## config.mk

```make
export PLATFORM = asap7
export DESIGN_NAME = arashi_write_arbiter
export DESIGN_NICKNAME = d
export VERILOG_FILES = /design/src/rtl/arashi_write_arbiter.sv
export SDC_FILE = /design/constraint.sdc
export NUM_CORES = 1
export LEC_CHECK = 0
export BUFFER_PORTS_ARGS = -buffer_cell BUFx2_ASAP7_75t_R
export CAP_MARGIN = 20
export CORE_MARGIN = 2
export CORE_UTILIZATION = 47
export CORNER = TC
export DETAILED_ROUTE_END_ITERATION = 7
export PLACE_DENSITY = 0.93
export SLEW_MARGIN = 20
export SYNTH_ARGS = -nofsm -noshare
export SYNTH_HDL_FRONTEND = slang
export SYNTH_SLANG_ARGS = --single-unit
```

## constraint.sdc

```tcl
# times in ps, capacitances in fF
create_clock -name clk -period 333 [get_ports clk]
set_input_delay 33.3 -clock clk [delete_from_list [all_inputs] [get_ports clk]]
set_output_delay 33.3 -clock clk [all_outputs]
set_load 10 [all_outputs]
```

## src/rtl/arashi_write_arbiter.sv

```systemverilog
// Round-robin arbiter sharing the cache write path among THREAD_NUM threads; ack same cycle, out_valid next cycle.
// One-entry output register, stalls hold everything under out_ready=0; ARASHI_WRITE_ARBITER_STATS_EN adds grant/stall counters.
module arashi_write_arbiter #(
  parameter int DATA_WIDTH       = 32,
  parameter int THREAD_NUM_WIDTH = 2
) (
  input  logic                                      clk,
  input  logic                                      rstn,
  input  logic [(1<<THREAD_NUM_WIDTH)-1:0]          req,
  input  logic [DATA_WIDTH*(1<<THREAD_NUM_WIDTH)-1:0] req_data,
  output logic [(1<<THREAD_NUM_WIDTH)-1:0]          req_ack,
  output logic                                      out_valid,
  output logic [DATA_WIDTH-1:0]                     out_data,
  output logic [THREAD_NUM_WIDTH-1:0]               out_id,
  input  logic                                      out_ready
`ifdef ARASHI_WRITE_ARBITER_STATS_EN
  ,
  output logic [(16<<THREAD_NUM_WIDTH)-1:0]         grant_cnt,
  output logic [15:0]                               stall_cnt
`endif
);

  localparam int THREAD_NUM = 1 << THREAD_NUM_WIDTH;

  generate
    if (THREAD_NUM < 2 || THREAD_NUM > 4) begin : g_bad_thread_num
      $error("arashi_write_arbiter: THREAD_NUM must be in 2..4");
    end
  endgenerate

  typedef enum logic {IDLE = 1'b0, HOLD = 1'b1} state_t;

  state_t                    state_q;
  logic [THREAD_NUM_WIDTH-1:0] ptr_q, ptr_d;
  logic                      out_valid_q;
  logic [DATA_WIDTH-1:0]     out_data_q;
  logic [THREAD_NUM_WIDTH-1:0] out_id_q;

  logic                      load;
  logic                      win_vld;
  logic [THREAD_NUM_WIDTH-1:0] win_id;
  logic [THREAD_NUM_WIDTH-1:0] idx;
  logic [DATA_WIDTH-1:0]     win_data;
  logic [THREAD_NUM-1:0]     ack_d;

  assign load = (state_q == IDLE) || (out_valid_q && out_ready);

  // Rotating search starting at ptr; index arithmetic wraps because THREAD_NUM is a power of two.
  always_comb begin
    win_vld = 1'b0;
    win_id  = '0;
    idx     = '0;
    for (int i = 0; i < THREAD_NUM; i++) begin
      idx = ptr_q + THREAD_NUM_WIDTH'(i);
      if (!win_vld && req[idx]) begin
        win_vld = 1'b1;
        win_id  = idx;
      end
    end
  end

  always_comb begin
    win_data = '0;
    for (int i = 0; i < THREAD_NUM; i++) begin
      if (THREAD_NUM_WIDTH'(i) == win_id) begin
        win_data = req_data[i*DATA_WIDTH +: DATA_WIDTH];
      end
    end
  end

  assign ptr_d = win_id + 1'b1;

  // Gated by rstn so no ack escapes while reset is held with requests pending.
  always_comb begin
    ack_d = '0;
    if (rstn && load && win_vld) begin
      ack_d[win_id] = 1'b1;
    end
  end

  assign req_ack = ack_d;

  always_ff @(posedge clk or negedge rstn) begin
    if (!rstn) begin
      state_q     <= IDLE;
      ptr_q       <= '0;
      out_valid_q <= 1'b0;
      out_data_q  <= '0;
      out_id_q    <= '0;
    end else if (load) begin
      if (win_vld) begin
        state_q     <= HOLD;
        ptr_q       <= ptr_d;
        out_valid_q <= 1'b1;
        out_data_q  <= win_data;
        out_id_q    <= win_id;
      end else begin
        state_q     <= IDLE;
        out_valid_q <= 1'b0;
      end
    end
  end

  assign out_valid = out_valid_q;
  assign out_data  = out_data_q;
  assign out_id    = out_id_q;

`ifdef ARASHI_WRITE_ARBITER_STATS_EN
  logic [(16<<THREAD_NUM_WIDTH)-1:0] grant_cnt_q;
  logic [15:0]                       stall_cnt_q;

  always_ff @(posedge clk or negedge rstn) begin
    if (!rstn) begin
      grant_cnt_q <= '0;
      stall_cnt_q <= '0;
    end else begin
      for (int i = 0; i < THREAD_NUM; i++) begin
        if (ack_d[i] && (grant_cnt_q[i*16 +: 16] != 16'hFFFF)) begin
          grant_cnt_q[i*16 +: 16] <= grant_cnt_q[i*16 +: 16] + 16'd1;
        end
      end
      if (out_valid_q && !out_ready && (stall_cnt_q != 16'hFFFF)) begin
        stall_cnt_q <= stall_cnt_q + 16'd1;
      end
    end
  end

  assign grant_cnt = grant_cnt_q;
  assign stall_cnt = stall_cnt_q;
`endif

  a_ack_onehot: assert property (@(posedge clk) disable iff (!rstn) $onehot0(req_ack));
  a_ack_needs_load: assert property (@(posedge clk) disable iff (!rstn) !load |-> (req_ack == '0));

endmodule

```

## asap7_excerpts/config.mk

```make
# Some lines of asap7/config.mk
# The design's config.mk overrides what is set with ?=.
export DONT_USE_CELLS          = *x1p*_ASAP7* *xp*_ASAP7*
export DONT_USE_CELLS          += SDF* ICG*
export PLACE_DENSITY ?= 0.60
export MIN_ROUTING_LAYER       ?= M2
export MIN_CLK_ROUTING_LAYER   ?= M4
export MAX_ROUTING_LAYER       ?= M7
```

## asap7_excerpts/tech.lef

```lef
# Some lines of asap7/lef/asap7_tech_1x_201209.lef
LAYER M1
  TYPE ROUTING ;
  DIRECTION VERTICAL ;
  PITCH 0.036 ;
  WIDTH 0.018 ;
END M1
LAYER M2
  TYPE ROUTING ;
  DIRECTION HORIZONTAL ;
  WIDTH 0.018 ;
  PITCH 0.045 0.036 ;
END M2
LAYER M3
  TYPE ROUTING ;
  DIRECTION VERTICAL ;
  PITCH 0.036 ;
  WIDTH 0.018 ;
END M3
LAYER M4
  TYPE ROUTING ;
  DIRECTION HORIZONTAL ;
  PITCH 0.048 ;
  WIDTH 0.024 ;
END M4
LAYER M5
  TYPE ROUTING ;
  DIRECTION VERTICAL ;
  PITCH 0.048 ;
  WIDTH 0.024 ;
END M5
LAYER M6
  TYPE ROUTING ;
  DIRECTION HORIZONTAL ;
  PITCH 0.064 ;
  WIDTH 0.032 ;
END M6
LAYER M7
  TYPE ROUTING ;
  DIRECTION VERTICAL ;
  PITCH 0.064 ;
  WIDTH 0.032 ;
  TYPE ROUTING ;
  DIRECTION VERTICAL ;
END M7
# Some lines of asap7/lef/asap7sc7p5t_28_R_1x_220121a.lef
SITE asap7sc7p5t
  CLASS CORE ;
  SIZE 0.054 BY 0.270 ;
END asap7sc7p5t
```

## asap7_excerpts/setRC.tcl

```tcl
# Some lines of asap7/setRC.tcl
# kohm/um and fF/um, for estimates until the routed wires are extracted.
set_layer_rc -layer M2 -resistance 4.62311E-02 -capacitance 1.84542E-01
set_layer_rc -layer M3 -resistance 3.63251E-02 -capacitance 1.53955E-01
set_layer_rc -layer M4 -resistance 2.03083E-02 -capacitance 1.89434E-01
set_layer_rc -layer M5 -resistance 1.93005E-02 -capacitance 1.71593E-01
set_layer_rc -layer M6 -resistance 1.18619E-02 -capacitance 1.76146E-01
set_layer_rc -layer M7 -resistance 1.25311E-02 -capacitance 1.47030E-01
set_wire_rc -signal -resistance 3.23151E-02 -capacitance 1.73323E-01
set_wire_rc -clock -resistance 5.13971E-02 -capacitance 1.44549E-01
```

## asap7_excerpts/cells.lib

```liberty
/* Excerpt of the cell library that the flow read, with its values unchanged. Cells: for some kinds
   of gate, the type with the most instances after synthesis of the first run. It also covers part
   of the worst setup path after layout of the first run. Some of that path's arcs have their delay
   table, in full. Where several tables fit an arc's edges, the slowest sets its delay; tables that
   set no delay on this path are left out. The other tables are samples, cut to their first index
   points. All files have the units and conditions of the first. Everything else is left out. */
/* asap7/lib/NLDM/asap7sc7p5t_AO_RVT_TT_nldm_211120.lib.gz */
library (asap7sc7p5t_AO_RVT_TT_nldm_211120) {
  delay_model : table_lookup;
  capacitive_load_unit (1,ff);
  leakage_power_unit : "1pW";
  time_unit : "1ps";
  voltage_unit : "1V";
  nom_temperature : 25;
  nom_voltage : 0.7;
  operating_conditions (PVT_0P7V_25C) {
    process : 1;
    temperature : 25;
    voltage : 0.7;
  }
  lu_table_template (delay_template_7x7_x1) {
    variable_1 : input_net_transition;
    variable_2 : total_output_net_capacitance;
  }
  cell (AO221x1_ASAP7_75t_R) {
    area : 0.1458;
    pin (Y) {
      direction : output;
      function : "(A1 * A2) + (B1 * B2) + (C)";
      timing () {
        related_pin : "C";
        timing_sense : positive_unate;
        timing_type : combinational;
        when : "(A1 * !A2 * B1 * !B2)";
        cell_fall (delay_template_7x7_x1) {
          index_1 ("5, 10, 20, 40, 80, 160, 320");
          index_2 ("0.72, 1.44, 2.88, 5.76, 11.52, 23.04, 46.08");
          values ( \
            "29.3357, 32.9187, 38.8571, 49.1869, 68.3254, 105.827, 180.539", \
            "30.5744, 34.1732, 40.1273, 50.4464, 69.597, 107.093, 181.801", \
            "33.0316, 36.6469, 42.5917, 52.9165, 72.0667, 109.566, 184.281", \
            "37.7708, 41.3825, 47.3508, 57.5929, 76.772, 114.264, 188.982", \
            "45.1711, 48.9458, 55.1423, 65.6682, 84.9871, 122.51, 197.221", \
            "55.6067, 59.6719, 66.0975, 76.8383, 96.315, 134.085, 208.878", \
            "70.2011, 74.6807, 81.5841, 92.6948, 112.337, 150.068, 225.149" \
          );
        }
      }
    }
    pin (A1) {
      direction : input;
      capacitance : 0.47191;
    }
    pin (A2) {
      direction : input;
      capacitance : 0.437606;
    }
    pin (B1) {
      direction : input;
      capacitance : 0.517836;
    }
    pin (B2) {
      direction : input;
      capacitance : 0.484954;
    }
    pin (C) {
      direction : input;
      capacitance : 0.481658;
    }
  }
}
/* asap7/lib/NLDM/asap7sc7p5t_INVBUF_RVT_TT_nldm_220122.lib.gz */
library (asap7sc7p5t_INVBUF_RVT_TT_nldm_211120) {
  lu_table_template (delay_template_7x7_x1) {
    variable_1 : input_net_transition;
    variable_2 : total_output_net_capacitance;
  }
  cell (BUFx3_ASAP7_75t_R) {
    area : 0.08748;
    pin (Y) {
      direction : output;
      function : "A";
      timing () {
        related_pin : "A";
        timing_sense : positive_unate;
        timing_type : combinational;
        cell_fall (delay_template_7x7_x1) {
          index_1 ("5, 10, 20, 40, 80, 160, 320");
          index_2 ("1.44, 2.88, 5.76, 11.52, 23.04, 46.08, 92.16");
          values ( \
            "16.6395, 18.8667, 22.6254, 29.2754, 41.9648, 67.0208, 116.975", \
            "18.3329, 20.5664, 24.3236, 30.9962, 43.6936, 68.7655, 118.733", \
            "22.0225, 24.2364, 27.9728, 34.4761, 47.1618, 72.2073, 122.171", \
            "28.2286, 30.5576, 34.4179, 41.1153, 53.6814, 78.6843, 128.637", \
            "36.802, 39.3076, 43.3931, 50.3196, 63.009, 88.0221, 137.98", \
            "48.5232, 51.374, 55.7983, 62.9923, 75.8811, 100.929, 150.946", \
            "64.3952, 67.6884, 72.6856, 80.5673, 93.6845, 118.575, 168.232" \
          );
        }
      }
    }
    pin (A) {
      direction : input;
      capacitance : 0.62959;
    }
  }
  cell (INVx1_ASAP7_75t_R) {
    area : 0.04374;
    leakage_power () {
      value : 51.1588;
    }
    pin (Y) {
      direction : output;
      function : "!A";
    }
    pin (A) {
      direction : input;
      capacitance : 0.619928;
    }
  }
}
/* asap7/lib/NLDM/asap7sc7p5t_SEQ_RVT_TT_nldm_220123.lib */
library (asap7sc7p5t_SEQ_RVT_TT_nldm_220123) {
  power_lut_template (passive_power_template_7x1) {
    variable_1 : input_transition_time;
  }
  cell (DFFASRHQNx1_ASAP7_75t_R) {
    area : 0.37908;
    leakage_power () {
      value : 288.555;
    }
    pin (QN) {
      direction : output;
      function : "IQN";
    }
    pin (CLK) {
      direction : input;
      capacitance : 0.462899;
      internal_power () {
        when : "(!D * !RESETN * !SETN * !QN)";
        rise_power (passive_power_template_7x1) {
          index_1 ("5, 10");
          values ( \
            "0.267014, 0.264108" \
          );
        }
      }
    }
    pin (D) {
      direction : input;
      capacitance : 0.561679;
    }
    pin (RESETN) {
      direction : input;
      capacitance : 0.73979;
    }
    pin (SETN) {
      direction : input;
      capacitance : 1.07945;
    }
    ff (IQN,IQNN) {
      clear : "!SETN";
      clocked_on : "CLK";
      next_state : "!D";
      preset : "!RESETN";
    }
  }
}
/* asap7/lib/NLDM/asap7sc7p5t_SIMPLE_RVT_TT_nldm_211120.lib.gz */
library (asap7sc7p5t_SIMPLE_RVT_TT_nldm_211120) {
  lu_table_template (delay_template_7x7_x1) {
    variable_1 : input_net_transition;
    variable_2 : total_output_net_capacitance;
  }
  cell (AND3x1_ASAP7_75t_R) {
    area : 0.08748;
    leakage_power () {
      value : 100.76;
    }
    pin (Y) {
      direction : output;
      function : "(A * B * C)";
    }
    pin (A) {
      direction : input;
      capacitance : 0.589755;
    }
    pin (B) {
      direction : input;
      capacitance : 0.553015;
    }
    pin (C) {
      direction : input;
      capacitance : 0.55229;
    }
  }
  cell (NAND2x1_ASAP7_75t_R) {
    area : 0.08748;
    pin (Y) {
      direction : output;
      function : "(!A) + (!B)";
      timing () {
        related_pin : "A";
        timing_sense : negative_unate;
        timing_type : combinational;
        cell_rise (delay_template_7x7_x1) {
          index_1 ("5, 10, 20, 40, 80, 160, 320");
          index_2 ("0.72, 1.44, 2.88, 5.76, 11.52, 23.04, 46.08");
          values ( \
            "10.3771, 13.3413, 19.1228, 30.5845, 53.379, 98.8811, 189.833", \
            "12.0925, 15.154, 20.9162, 32.3863, 55.2153, 100.62, 191.583", \
            "15.7507, 18.7545, 24.5881, 36.0576, 58.8838, 104.254, 195.214", \
            "21.3315, 25.3203, 32.1452, 43.7216, 66.2966, 111.945, 202.613", \
            "29.1912, 34.8475, 43.9521, 58.3469, 81.6269, 126.7, 217.199", \
            "40.4332, 48.1528, 60.5689, 80.4883, 110.823, 157.212, 247.532", \
            "57.4361, 67.6185, 84.5849, 111.54, 153.242, 214.379, 309.309" \
          );
        }
      }
    }
    pin (A) {
      direction : input;
      capacitance : 0.990183;
    }
    pin (B) {
      direction : input;
      capacitance : 0.990331;
    }
  }
}
```

# == Word-level counts from Yosys, hierarchy flattened ==
# Index checks and enable logic that the tools add are counted.
# classes
eq_ne,3
addsub,4
bitwise,1
n_mux,24
n_reduce_logical,13
order_cmp,6
# op_table
operator,count
$mux W32,4
$lt A2 B3 Y1 const B,5
$mux W1,10
$bmux W1 S2,4
$mux W2,4
$logic_and A1 B1 Y1,7
$add A2 B1 Y2 const B,2
$add A2 B2 Y2 const B,2
$eq A2 B2 Y1 const A,2
$mux W4,1
$logic_not A1 Y1,3
$demux W1 S2,1
$eq A1 B2 Y1 const A,1
$ge A2 B1 Y1 const B,1
$logic_not A2 Y1,1
$reduce_and A2 Y1,1
$logic_or A1 B1 Y1,1
$not A1 Y1,1
# totals
out_inout_bits,39
regBits,37

# == Logic depth before layout (Yosys ltp) ==
# Gate-level depths: netlist of the first run.
# logic_depth
ltp_word,17
depth_mapped,9

# == Least setup slack after synthesis of the first run ==
# Ideal clock, no wire load.
# synth_timing
path_type,register -> output
start,register ptr_q[1]
end,output req_ack[1]
setup_slack_ps,9.7
t_arrival_ps,290.0
path_stages_with_launch,8
cell_sequence,DFFASRHQNx1 > BUFx6f > AND2x4 > AO21x2 > AOI221x1 > AND2x4 > BUFx4f > AND3x1
# synth_via
elab_chain_len,17
elab_cells_between_ends,32
# synth_rtl
item,line,source
"start, declared",34,"logic [THREAD_NUM_WIDTH-1:0] ptr_q, ptr_d;"
"start signal, assigned",93,ptr_q <= ptr_d;
branches (longest 16 deep; another with $lt A2 B3 Y1),-,
$mux W4 (*),76,if (rstn && load && win_vld) begin
"end, declared",11,"output logic [(1<<THREAD_NUM_WIDTH)-1:0] req_ack,"
# Mark *: on every way between the ends. The select of a mux whose other input is x is not followed.

# == Worst setup path after layout of the first run ==
# layout_timing
start,register ptr_q[1]
end,output req_ack[0]
# The elaborated chain is that of the path after synthesis.

# == Use of the excerpt's cells after synthesis of the first run ==
# synth_cell_usage
cell,count,total_area_um2
AND3x1,70,6.124
INVx1,39,1.706
DFFASRHQNx1,37,14.026
AO221x1,32,4.666
BUFx3,8,0.700
NAND2x1,3,0.262
types not in the excerpt (20),112,12.364
all cells,301,39.847

# == Slew, load and delay along the final worst setup path of the first run ==
# Extracted parasitics: loads include the wires, and delays are computed at the effective capacitance, not at the whole load.
# layout_path_start
path_type,register -> output
launch_clock_arrival_ps,53.9
# layout_path_arcs
cell,arc,edge_in_out,input_wire_delay_ps,in_slew_ps,load_fF,arc_delay_ps,out_arrival_ps
DFFASRHQNx1,CLK -> QN,rise -> fall,0.0,36.9,4.45,84.2,138.1
BUFx3,A -> Y,fall -> fall,0.2,50.6,1.04,29.8,168.2
NAND2x1,A -> Y,fall -> rise,0.1,8.8,1.01,12.9,181.1
AOI21x1,A2 -> Y,rise -> fall,0.0,16.7,1.66,13.3,194.4
AO221x1,C -> Y,fall -> fall,0.1,19.0,2.86,42.1,236.7
AND2x6,B -> Y,fall -> fall,0.2,26.8,1.82,28.4,265.2
AND3x1,C -> Y,fall -> fall,0.2,9.1,1.36,19.1,284.4
BUFx6f,A -> Y,fall -> fall,0.1,14.5,10.50,24.0,308.6
# layout_capture
t_arrival_ps,309.7
required_time_ps,299.7
setup_slack_ps,-10.0

==> impl_results.md, run 1 <==
* Number of filler instances in the final layout at 468
* Detail Route Antenna Nets at 0
* Pin count of the biggest net entering global routing at 37
* First-pass GRT wire length at 2050 µm
* Kind of capture point of the worst setup path: primary output
* Relative slew slack at 63.0%
* Root buffer cell: BUFx2_ASAP7_75t_R
* Area enclosed by the die boundary at 174 µm²
* Number of hold violations in the final report at 0
* Clock Latency Late Sink at 54 ps
* Clock tree from TritonCTS: done
* Path type of the worst min-delay path: input pin to async pin
* Setup CP Type: flip-flop to primary output
* Final period utilization at 103%
* Worst Reg2Reg Path Length in Cells at 9
* RSZ-0062 raised after global routing: yes
* Status: complete, but fails checks
* Final layout net count at 648
* Clock-pin slew on the worst setup and hold paths at 37 ps
* Dpl hpwl at 1100 µm
* YS warnings at 1
* Detailed-routing iteration count for the pre-antenna-repair pass at 4
* Worst reg2reg endpoint: out_data[20]
* CP Data Arrival Time at 310 ps
* FF-to-FF setup slack at 8 ps
* Die W at 13.2 µm
* Fin Setup TNS at -16.4 ps
* DRC Markers at 0
* Fmax at 2920 MHz
* Global-route congestion overflow total at 0
* Launch instance of the worst register-to-register path: ptr_q[1]
* Total via count in the routed design at 4038
* CP Launch Type: flip-flop
* Actual transition at the worst max-transition pin at 119 ps
* Row count at 33
* Deepest clock path buffer count at 2
* Worst vdd rail ir drop at 3.95 mV
* Worst Skew at 6.28 ps
* Cell area reported after detailed placement at 54.5 µm²
* Critical path data required time at 300 ps
* Die height at 13.2 µm
* Overall track demand over capacity in global routing at 9.17%
* Violations in the final reports: setup timing
* Ports placed on the boundary at 174
* Max-slew violation total from the final report at 0
* Total area of sequential cells at 14.0 µm²
* Cell variety after synth at 26
* Buffers on Ports at 173
* ANT cells at 0
* Multi-input gate area in the final layout at 21.6 µm²
* Via count of the first global-routing pass at 3755
* DR WL/cell at 2.37 µm
* Final Critical Period at 343 ps
* Worst setup path startpoint: ptr_q[1]
* Number of max-cap violations at 0
* End point of the critical path: req_ack[0]
* Number of design-rule violations left by the first detailed-router iteration at 113
* Mapped Cells at 301
* Number of endpoints failing setup at the final stage at 2
* Average footprint of a synthesized cell at 0.132 µm²
* Netlist area before placement at 39.8 µm²
* Number of buffers inserted during clock tree synthesis at 5
* Fraction of final layout cells with drive strength greater than 1 at 54.3%
* Placer's final routability congestion estimate at 0.572
* Pwr/cell area at 13000 nW/µm²
* Hold Worst Slack at 1.75 ps
* Area of the core at 81.3 µm²
* Drt via density at 6.96
* Starting density of the core at 49.0%
* Clock sink count at 37
* Layout-stage area growth over the synthesis result at 42.6%
* WL final at 1370 µm
* Part of the Yosys area used for sequential elements at 35.2%
* Top fanout value on the critical path at 6
* Static leakage power at 40.7 nW
* H-tree depth reported by CTS at 2
* Post-layout worst setup margin at -9.96 ps
* Flip-flop and latch count after synthesis at 37
* Non-Filler Cell Area, Final at 56.8 µm²
## cells by family after synthesis
| logic type | synth area share (%) |
|---|---|
| AOI/OAI and AO/OA | 28.5 |
| buffers and inverters | 10.5 |
| and+or+nand+nor | 25.6 |
| other | 0.110 |
| DFF | 35.2 |
## Yosys cell counts (all sizes together)
library cell,number,area share (%)
AND3,70,15
INV,39,4.3
DFFASRHQN,37,35
AO221,32,12
OA22,31,11
OR2,31,6.8
BUF,28,6.3
AND2,6,1.9
AO21,6,1.4
OA21,4,1.0
OAI21,4,1.2
NAND2,3,0.66
NOR2,2,0.44
AOI211,1,0.44
AOI21,1,0.29
AOI221,1,0.51
AOI22,1,0.37
OA211,1,0.29
OR3,1,0.22
OR4,1,0.26
TIEHI,1,0.11
## registers in the layout, summed over array words and instances (netlist names)
signal and flops:
ptr_q 2, out_valid 1, out_id 2, out_data 32
## through the flow
step           setup WS, ps  instances  total power [mW]  util, %
3_5_place_dp           11.6        559             0.640     67.1
3_3_place_gp           18.3        559             0.633     67.1
2_1_floorplan          9.70        337             0.553        -
6_report              -9.96        580             0.740     69.9
5_1_grt               -19.9        580             0.764     69.9
4_1_cts               -9.38        579             0.741     69.7
## where the power goes
part,total (mW),internal (mW),switching [mW],leakage (nW)
sequential,0.185,0.172,0.0130,6.80
clock,0.0875,0.0433,0.0442,1.02
combinational,0.468,0.185,0.283,32.9
## worst max-delay path, stage by stage (launching register included)
cell and delay (ps):
DFFASRHQNx1_ASAP7_75t_R 84, BUFx3_ASAP7_75t_R 30, NAND2x1_ASAP7_75t_R 13, AOI21x1_ASAP7_75t_R 13
AO221x1_ASAP7_75t_R 42, AND2x6_ASAP7_75t_R 28, AND3x1_ASAP7_75t_R 19, BUFx6f_ASAP7_75t_R 24
## layer usage
layer	vias to the layer above	global-route usage, %	wire, µm
M7	-	0	0
M6	0	0	0
M5	0	5.64	143
M4	125	5.04	211
M3	419	17.4	612
M2	2018	17.2	405
M1	1476	-	-
## worst min path at each step
stage | from | endpoint | slack, ps | cells past startpoint
5_1_grt | out_ready | out_valid | 0.4 | 3
6_report | rstn | out_data[3] | 2 | 2
3_5_place_dp | rstn | out_data[3] | 54 | 1
3_3_place_gp | rstn | out_data[3] | 53 | 1
4_1_cts | out_ready | out_valid | 1 | 3
2_1_floorplan | rstn | out_data[0] | 12 | 0
## area by class of cell
cell class | instances | area share (%)
Timing Repair Buffer | 197 | 26.5
Multi-Input combinational cell | 196 | 38.0
Tap cell | 66 | 3.39
Tie cell | 37 | 2.85
Clock buffer | 8 | 1.49
Sequential cell | 37 | 24.7
Inverter | 39 | 3.00
## cell usage in the layout (no fill, tap or decap), types with 2 or more instances in the layout
cell,n
AND2x2_ASAP7_75t_R,2
AND2x4_ASAP7_75t_R,3
AND3x1_ASAP7_75t_R,70
AO21x1_ASAP7_75t_R,5
AO221x1_ASAP7_75t_R,32
BUFx10_ASAP7_75t_R,2
BUFx2_ASAP7_75t_R,176
BUFx3_ASAP7_75t_R,21
BUFx6f_ASAP7_75t_R,5
DFFASRHQNx1_ASAP7_75t_R,37
INVx1_ASAP7_75t_R,39
NAND2x1_ASAP7_75t_R,3
NOR2x1_ASAP7_75t_R,2
OA21x2_ASAP7_75t_R,4
OA22x2_ASAP7_75t_R,31
OAI21x1_ASAP7_75t_R,4
OR2x2_ASAP7_75t_R,31
TIEHIx1_ASAP7_75t_R,37
## repair_timing
action,4_1_cts,5_1_grt
setup buffers,11,1
pin swaps,4,1
setup endpoints to repair,3,21
gates resized for setup,10,2
hold buffers,1,0
hold endpoints to repair,20,0
cloned,0,0
Power figures use the tool's default switching activity.
==> run 2: changes to the inputs <==
ABC_AREA = 1   (was not set)
CORE_UTILIZATION = 50   (was 47)
PLACE_DENSITY = 0.9   (was 0.93)
TNS_END_PERCENT = 10   (was not set)
==> impl_results.md, run 2 <==
* Largest family of logic cells by synthesized area: simple AND/OR/NAND/NOR gates (was compound AO/OA/AOI/OAI gates)
* Global-route congestion overflow total at 0 (unchanged)
* Area of the core at 124 µm² (was 81.3 µm²)
* CP Data Arrival Time at 373 ps (was 310 ps)
* Multi-input gate area in the final layout at 39.8 µm² (was 21.6 µm²)
* M3 wirelength from detailed routing at 785 µm (was 612 µm)
* Pin count of the biggest net entering global routing at 25 (was 37)
* Final layout net count at 934 (was 648)
* Flip-flop and latch count after synthesis at 37 (unchanged)
* RSZ-0062 raised after global routing: yes (unchanged)
* Fraction of final layout cells with drive strength greater than 1 at 39.0% (was 54.3%)
* Cell variety after synth at 26 (unchanged)
* Part of the Yosys area used for sequential elements at 22.2% (was 35.2%)
* Die W at 15.2 µm (was 13.2 µm)
* Row count at 41 (was 33)
* Ranking of synthesized cells by area: NOR3x1_ASAP7_75t_R 33%, DFFASRHQNx1_ASAP7_75t_R 22%, INVx1_ASAP7_75t_R 12%, AOI21x1_ASAP7_75t_R 7.2%, NOR2x1_ASAP7_75t_R 6.4% (was DFFASRHQNx1_ASAP7_75t_R 35%, AND3x1_ASAP7_75t_R 15%, AO221x1_ASAP7_75t_R 12%, OA22x2_ASAP7_75t_R 11%, OR2x2_ASAP7_75t_R 6.8%)
* Clock Latency Late Sink at 57 ps (was 54 ps)
* Most used standard cells in the synthesized netlist: 171 x INVx1_ASAP7_75t_R, 130 x NOR3x1_ASAP7_75t_R, 46 x NOR2x1_ASAP7_75t_R, 39 x AOI21x1_ASAP7_75t_R, 37 x DFFASRHQNx1_ASAP7_75t_R (was 70 x AND3x1_ASAP7_75t_R, 39 x INVx1_ASAP7_75t_R, 37 x DFFASRHQNx1_ASAP7_75t_R, 32 x AO221x1_ASAP7_75t_R)
* Relative slew slack at 69.0% (was 63.0%)
* Buffers on Ports at 173 (unchanged)
* Leading cell type by number of instances after synthesis: INVx1_ASAP7_75t_R (was AND3x1_ASAP7_75t_R)
* First-pass GRT wire length at 2630 µm (was 2050 µm)
* Critical path data required time at 300 ps (about the same)
* Utilization of the core after routing at 70.8% (was 69.9%)
* Dpl hpwl at 1440 µm (was 1100 µm)
* Via count of the first global-routing pass at 5266 (was 3755)
* Total area of sequential cells at 14.0 µm² (unchanged)
* Number of design-rule violations left by the first detailed-router iteration at 73 (was 113)
* H-tree depth reported by CTS at 2 (unchanged)
* Overall track demand over capacity in global routing at 8.87% (was 9.17%)
* DR WL/cell at 1.96 µm (was 2.37 µm)
* M4 wire length at 219 µm (was 211 µm)
* Fraction of synthesized cell area in xor and xnor cells at 0.507% (was 0%)
* Cell area reported after detailed placement at 82.9 µm² (was 54.5 µm²)
* Deepest clock path buffer count at 2 (unchanged)
* Clock tree from TritonCTS: done (unchanged)
* Top fanout value on the critical path at 5 (was 6)
* Layout-stage area growth over the synthesis result at 38.5% (was 42.6%)
* Max-slew violation total from the final report at 0 (unchanged)
* Root buffer cell: BUFx4_ASAP7_75t_R (was BUFx2_ASAP7_75t_R)
* Most common library cell in the layout ignoring fill and taps: BUFx2_ASAP7_75t_R (unchanged)
* Area fraction in compound gates after synthesis at 14.7% (was 28.5%)
* Top flip-flop cell by instance count after synthesis: DFFASRHQNx1_ASAP7_75t_R (unchanged)
* Simple logic cell fraction of the synthesized area at 45.6% (was 25.6%)
* CP Launch Type: flip-flop (unchanged)
* Worst Skew at 3.71 ps (was 6.28 ps)
* Setup CP Type: flip-flop to primary output (unchanged)
* Number of endpoints failing setup at the final stage at 39 (was 2)
* Fraction of the mapped netlist area in adder cells at 0% (unchanged)
* Number of hold violations in the final report at 0 (unchanged)
* Worst setup path startpoint: ptr_q[0] (was ptr_q[1])
* Clock-pin slew on the worst setup and hold paths at 24 ps (was 37 ps)
* Total via count in the routed design at 5355 (was 4038)
* ANT cells at 0 (unchanged)
* Area enclosed by the die boundary at 233 µm² (was 174 µm²)
* Violations in the final reports: setup timing (unchanged)
* Actual transition at the worst max-transition pin at 99.2 ps (was 119 ps)
* Starting density of the core at 51.1% (was 49.0%)
* Detailed-routing iteration count for the pre-antenna-repair pass at 4 (unchanged)
* WL final at 1730 µm (was 1370 µm)
* Die height at 15.2 µm (was 13.2 µm)
* Ports placed on the boundary at 174 (unchanged)
* Detail Route Antenna Nets at 0 (unchanged)
* Post-layout worst setup margin at -72.9 ps (was -9.96 ps)
* Clock sink count at 37 (unchanged)
* Placer's final routability congestion estimate at 0.543 (was 0.572)
* Synth area leader: NOR3x1_ASAP7_75t_R (was DFFASRHQNx1_ASAP7_75t_R)
* Hold Worst Slack at 1.08 ps (was 1.75 ps)
* Final Critical Period at 406 ps (was 343 ps)
* Number of filler instances in the final layout at 577 (was 468)
* Non-Filler Cell Area, Final at 87.6 µm² (was 56.8 µm²)
* Number of max-cap violations at 0 (unchanged)
* Status: complete, but fails checks (unchanged)
* Share of flip-flops with an asynchronous set or reset after synthesis at 100% (unchanged)
* Final period utilization at 122% (was 103%)
* Area share of the leading cell type in the synthesized netlist at 32.9% (was 35.2%)
* Launch instance of the worst register-to-register path: ptr_q[0] (was ptr_q[1])
* Drt via density at 6.07 (was 6.96)
* Netlist area before placement at 63.3 µm² (was 39.8 µm²)
* Mapped Cells at 545 (was 301)
* DRC Markers at 0 (unchanged)
* Path type of the worst min-delay path: input pin to async pin (unchanged)
* Max FFs per register at 32 (unchanged)
* Number of buffers inserted during clock tree synthesis at 5 (unchanged)
* Kind of capture point of the worst setup path: primary output (unchanged)
* YS warnings at 1 (unchanged)
* Highest-count cells in the layout ignoring fill and taps: 172 x BUFx2_ASAP7_75t_R, 171 x INVx1_ASAP7_75t_R, 125 x NOR3x1_ASAP7_75t_R, 43 x NOR2x1_ASAP7_75t_R, 43 x BUFx3_ASAP7_75t_R (was 176 x BUFx2_ASAP7_75t_R, 70 x AND3x1_ASAP7_75t_R, 39 x INVx1_ASAP7_75t_R, 37 x DFFASRHQNx1_ASAP7_75t_R, 37 x TIEHIx1_ASAP7_75t_R)
* Fmax at 2460 MHz (was 2920 MHz)
* DRT M2 WL at 567 µm (was 405 µm)
* Average footprint of a synthesized cell at 0.116 µm² (was 0.132 µm²)
-- run 2: cell types whose count changed in the layout (fill, tap and decap cells not counted), sizes merged, moves of 3 or more --
cell | previous run | this run
AND4 | 0 | 4
AND3 | 70 | 1
AOI21 | 1 | 39
AND2 | 6 | 3
NOR3 | 0 | 130
AO221 | 32 | 0
NAND2 | 3 | 26
BUF | 205 | 250
INV | 39 | 173
OA21 | 4 | 32
NOR2 | 2 | 48
OAI21 | 4 | 9
OR2 | 31 | 2
OA22 | 31 | 0
-- run 2: kinds of logic (layout without fill, tap and decap cells) --
| logic type | Yosys count | count (layout) |
|---|---|---|
| AOI/OAI and AO/OA | 85 | 85 |
| DFF | 37 | 37 |
| xor gates and xnor gates | 2 | 2 |
| buffers and inverters | 204 | 423 |
| other | 1 | 37 |
| and+or+nand+nor | 216 | 216 |
-- run 2: final timing paths --
| check | end | slack, ps | cells after the start |
|---|---|---|---|
| min in group clk | out_data[27] | 9 | 4 |
| max in group asynchronous | out_data[5] | 247 | 3 |
| worst max register to register | out_data[3] | -60 | 14 |
| worst min-delay path | out_id[1] | 1 | 2 |
| worst min register to register | out_id[0] | 57 | 1 |
| worst max-delay path | req_ack[0] | -73 | 11 |
-- run 2: cell type report --
cell class                      instances  share of cell area (%)
Tie cell                               37                    1.85
Tap cell                               82                    2.73
Multi-Input combinational cell        303                    45.4
Sequential cell                        37                    16.0
Timing Repair Buffer                  243                    24.4
Clock inverter                          1                  0.0832
Inverter                              172                    8.67
Clock buffer                            7                   0.865
-- run 2: repair_timing --
item / CTS / global route
setup buffers: 10 / 2
gates resized for setup: 37 / 12
hold endpoints to repair: 16 / 1
setup endpoints to repair: 40 / 40
hold buffers: 1 / 1
pin swaps: 22 / 18
gates cloned: 2 / 0
-- run 2: critical path, cell delays in order (launching register included) --
cell and delay, ps:
DFFASRHQNx1_ASAP7_75t_R 75, BUFx6f_ASAP7_75t_R 31, AND2x2_ASAP7_75t_R 27, NOR2x2_ASAP7_75t_R 18, BUFx3_ASAP7_75t_R 21, NAND2x1_ASAP7_75t_R 9
NAND2x1_ASAP7_75t_R 14, OAI21x1_ASAP7_75t_R 12, OAI21x1_ASAP7_75t_R 21, BUFx6f_ASAP7_75t_R 22, AND4x2_ASAP7_75t_R 36, BUFx6f_ASAP7_75t_R 24
-- run 2: metal layers --
metal / part of all wire, % / global-route usage [%]
M6: 0 / 0
M7: 0 / 0
M5: 9.2 / 4.64
M3: 45 / 17.4
M2: 33 / 18.1
M4: 13 / 3.35
-- run 2: through the flow --
| step | TNS [ps] | setup WS [ps] | cells |
|---|---|---|---|
| 2_1_floorplan | -478 | -24.2 | 581 |
| 3_3_place_gp | -691 | -21.2 | 858 |
| 3_5_place_dp | -956 | -32.0 | 858 |
| 4_1_cts | -1632 | -71.9 | 879 |
| 5_1_grt | -2384 | -87.1 | 882 |
| 6_report | -1872 | -72.9 | 882 |
Power of run 2 is not shown: default switching activity piles up to over one toggle a cycle in this logic, so the estimate is an artifact.
==> run 3: changes to the inputs <==
ABC_AREA = not set   (was 1)
CORE_UTILIZATION = 47   (was 50)
PLACE_DENSITY = 0.93   (was 0.9)
==> impl_results.md, run 3 (synthesis gave the netlist of run 1 again) <==
* Status: complete, but fails checks (unchanged)
* Violations in the final reports: setup timing (unchanged)
* Clock tree from TritonCTS: done (unchanged)
* Final Power at 737 µW
* Number of design-rule violations left by the first detailed-router iteration at 114 (was 73)
* Clock sink count at 37 (unchanged)
* Path type of the worst min-delay path: input pin to async pin (unchanged)
* Overall track demand over capacity in global routing at 9.11% (was 8.87%)
* CP max-delay cell: DFFASRHQNx1_ASAP7_75t_R (unchanged)
* Detail Route Antenna Nets at 0 (unchanged)
* CP Launch Type: flip-flop (unchanged)
* WL final at 1370 µm (was 1730 µm)
* Highest-count cells in the layout ignoring fill and taps: 177 x BUFx2_ASAP7_75t_R, 70 x AND3x1_ASAP7_75t_R, 39 x INVx1_ASAP7_75t_R, 37 x DFFASRHQNx1_ASAP7_75t_R, 37 x TIEHIx1_ASAP7_75t_R (was 172 x BUFx2_ASAP7_75t_R, 171 x INVx1_ASAP7_75t_R, 125 x NOR3x1_ASAP7_75t_R, 43 x NOR2x1_ASAP7_75t_R, 43 x BUFx3_ASAP7_75t_R)
* Drt via density at 6.98 (was 6.07)
* Worst vdd rail ir drop at 3.91 mV
* DRC Markers at 0 (unchanged)
* Static leakage power at 40.3 nW
* ANT cells at 0 (unchanged)
* Post-placement setup slack at 11.6 ps (was -32.0 ps)
* Pin count of the biggest net entering global routing at 37 (was 25)
* Ports placed on the boundary at 174 (unchanged)
* Clock-pin slew on the worst setup and hold paths at 37 ps (was 24 ps)
* Die height at 13.2 µm (was 15.2 µm)
* Actual transition at the worst max-transition pin at 116 ps (was 99.2 ps)
* Final period utilization at 103% (was 122%)
* Critical Path Max Stage Delay at 84 ps (was 75 ps)
* Row count at 33 (was 41)
* First-pass GRT wire length at 2040 µm (was 2630 µm)
* Number of buffers inserted during clock tree synthesis at 5 (unchanged)
* Dpl hpwl at 1100 µm (was 1440 µm)
* Detailed-routing iteration count for the pre-antenna-repair pass at 4 (unchanged)
* Area of the core at 81.3 µm² (was 124 µm²)
* Fin Setup TNS at -20.1 ps (was -1872 ps)
* Fmax at 2920 MHz (was 2460 MHz)
* DRT M2 WL at 399 µm (was 567 µm)
* Buffers on Ports at 173 (unchanged)
* Deepest clock path buffer count at 2 (unchanged)
* Global-route congestion overflow total at 0 (unchanged)
* Max FFs per register at 32 (unchanged)
* Layout-stage area growth over the synthesis result at 41.9% (was 38.5%)
* Total via count in the routed design at 4027 (was 5355)
* Fraction of final layout cells with drive strength greater than 1 at 54.0% (was 39.0%)
* Clock Latency Late Sink at 54 ps (was 57 ps)
* Post-layout worst setup margin at -9.32 ps (was -72.9 ps)
* Root buffer cell: BUFx2_ASAP7_75t_R (was BUFx4_ASAP7_75t_R)
* Number of endpoints failing setup at the final stage at 3 (was 39)
* Final layout net count at 645 (was 934)
* Worst Skew at 6.17 ps (was 3.71 ps)
* Most common library cell in the layout ignoring fill and taps: BUFx2_ASAP7_75t_R (unchanged)
* Relative slew slack at 63.7% (was 69.0%)
* Number of max-cap violations at 0 (unchanged)
* Starting density of the core at 49.0% (was 51.1%)
* Final Critical Period at 342 ps (was 406 ps)
* RSZ-0062 raised after global routing: yes (unchanged)
* M4 wire length at 213 µm (was 219 µm)
* CP Cell Sequence: BUFx3 > NAND2x1 > AOI21x1 > AO221x1 > AND2x6 > AND3x1 > BUFx6f (was BUFx6f > AND2x2 > NOR2x2 > BUFx3 > NAND2x1 > NAND2x1 > OAI21x1 > OAI21x1 > BUFx6f > AND4x2 > BUFx6f)
* Via count of the first global-routing pass at 3720 (was 5266)
* Kind of capture point of the worst setup path: primary output (unchanged)
* Die W at 13.2 µm (was 15.2 µm)
* H-tree depth reported by CTS at 2 (unchanged)
* Setup CP Type: flip-flop to primary output (unchanged)
* Max-slew violation total from the final report at 0 (unchanged)
* Critical path data required time at 300 ps (about the same)
* Number of hold violations in the final report at 0 (unchanged)
* M3 wirelength from detailed routing at 611 µm (was 785 µm)
* CP Data Arrival Time at 309 ps (was 373 ps)
* DR WL/cell at 2.37 µm (was 1.96 µm)
* Area enclosed by the die boundary at 174 µm² (was 233 µm²)
* Placer's final routability congestion estimate at 0.572 (was 0.543)
* Top fanout value on the critical path at 6 (was 5)
* Pwr/cell area at 13000 nW/µm²
-- run 3: changes by cell type in the layout (fill, tap and decap cells not counted), moves of 17 or more --
cell                 previous run  this run
NOR3x1_ASAP7_75t_R            125         0
NAND2x1_ASAP7_75t_R            20         3
AO221x1_ASAP7_75t_R             0        32
NOR2x1_ASAP7_75t_R             43         2
OR2x2_ASAP7_75t_R               2        31
OA21x2_ASAP7_75t_R             32         4
AOI21x1_ASAP7_75t_R            39         1
INVx1_ASAP7_75t_R             171        39
OA22x2_ASAP7_75t_R              0        31
AND3x1_ASAP7_75t_R              1        70
BUFx3_ASAP7_75t_R              43        17
-- run 3: through the flow --
stage / utilization (%) / instances / hold WS [ps] / instance area [µm²]
finish: 69.5 / 577 / 2.31 / 56.5
global route: 69.5 / 577 / 0.413 / 56.5
CTS: 69.4 / 576 / 1.33 / 56.4
detailed placement: 67.1 / 559 / 53.9 / 54.5
global placement: 67.1 / 559 / 53.3 / 54.5
floorplan: - / 337 / 12.1 / 41.4
-- run 3: power by group --
part	switching [mW]	internal, mW	total (mW)
clock network	0.0442	0.0433	0.0875
logic	0.282	0.182	0.464
registers	0.0130	0.172	0.185
-- run 3: worst paths after layout --
kind,start,to,slack (ps),depth (start not counted)
max,ptr_q[1],req_ack[0],-9,7
min,rstn,out_data[3],2,2
max reg2reg,ptr_q[1],out_data[20],9,9
min reg2reg,out_data[16],out_data[16],57,1
max in group asynchronous,rstn,out_data[16],235,3
min in group clk,out_ready,out_valid,4,3
-- run 3: metal layers --
| layer | track usage [%] | vias to the layer above | share of wire (%) |
|---|---|---|---|
| M1 | - | 1470 | - |
| M2 | 17.1 | 2019 | 29 |
| M3 | 17.2 | 417 | 45 |
| M4 | 5.04 | 121 | 16 |
| M5 | 5.64 | 0 | 10 |
| M6 | 0 | 0 | 0 |
| M7 | 0 | - | 0 |
-- run 3: critical path, delay by kind of cell (launching register included) --
family                 cells  cell delay, ps
AND/OR/NAND/NOR            3              60
buffers and inverters      2              54
flip-flops                 1              84
AO/OA/AOI/OAI              2              55
-- run 3: final cells by class --
| type | instances | area (µm²) |
|---|---|---|
| repair buffers | 194 | 14.8 |
| tie cells | 37 | 1.62 |
| clock buffers | 8 | 0.846 |
| inverters | 39 | 1.71 |
| well taps | 66 | 1.92 |
| multi-input cells | 196 | 21.6 |
| fillers | 471 | 24.8 |
| flip-flops and latches | 37 | 14.0 |
-- run 3: what timing repair did --
item | in CTS | in global routing
resized for setup | 10 | 1
setup buffers | 8 | 1
hold buffers | 1 | 0
pin swaps | 4 | 2
cloned | 0 | 0
setup endpoints to repair | 3 | 19
hold endpoints to repair | 20 | 0
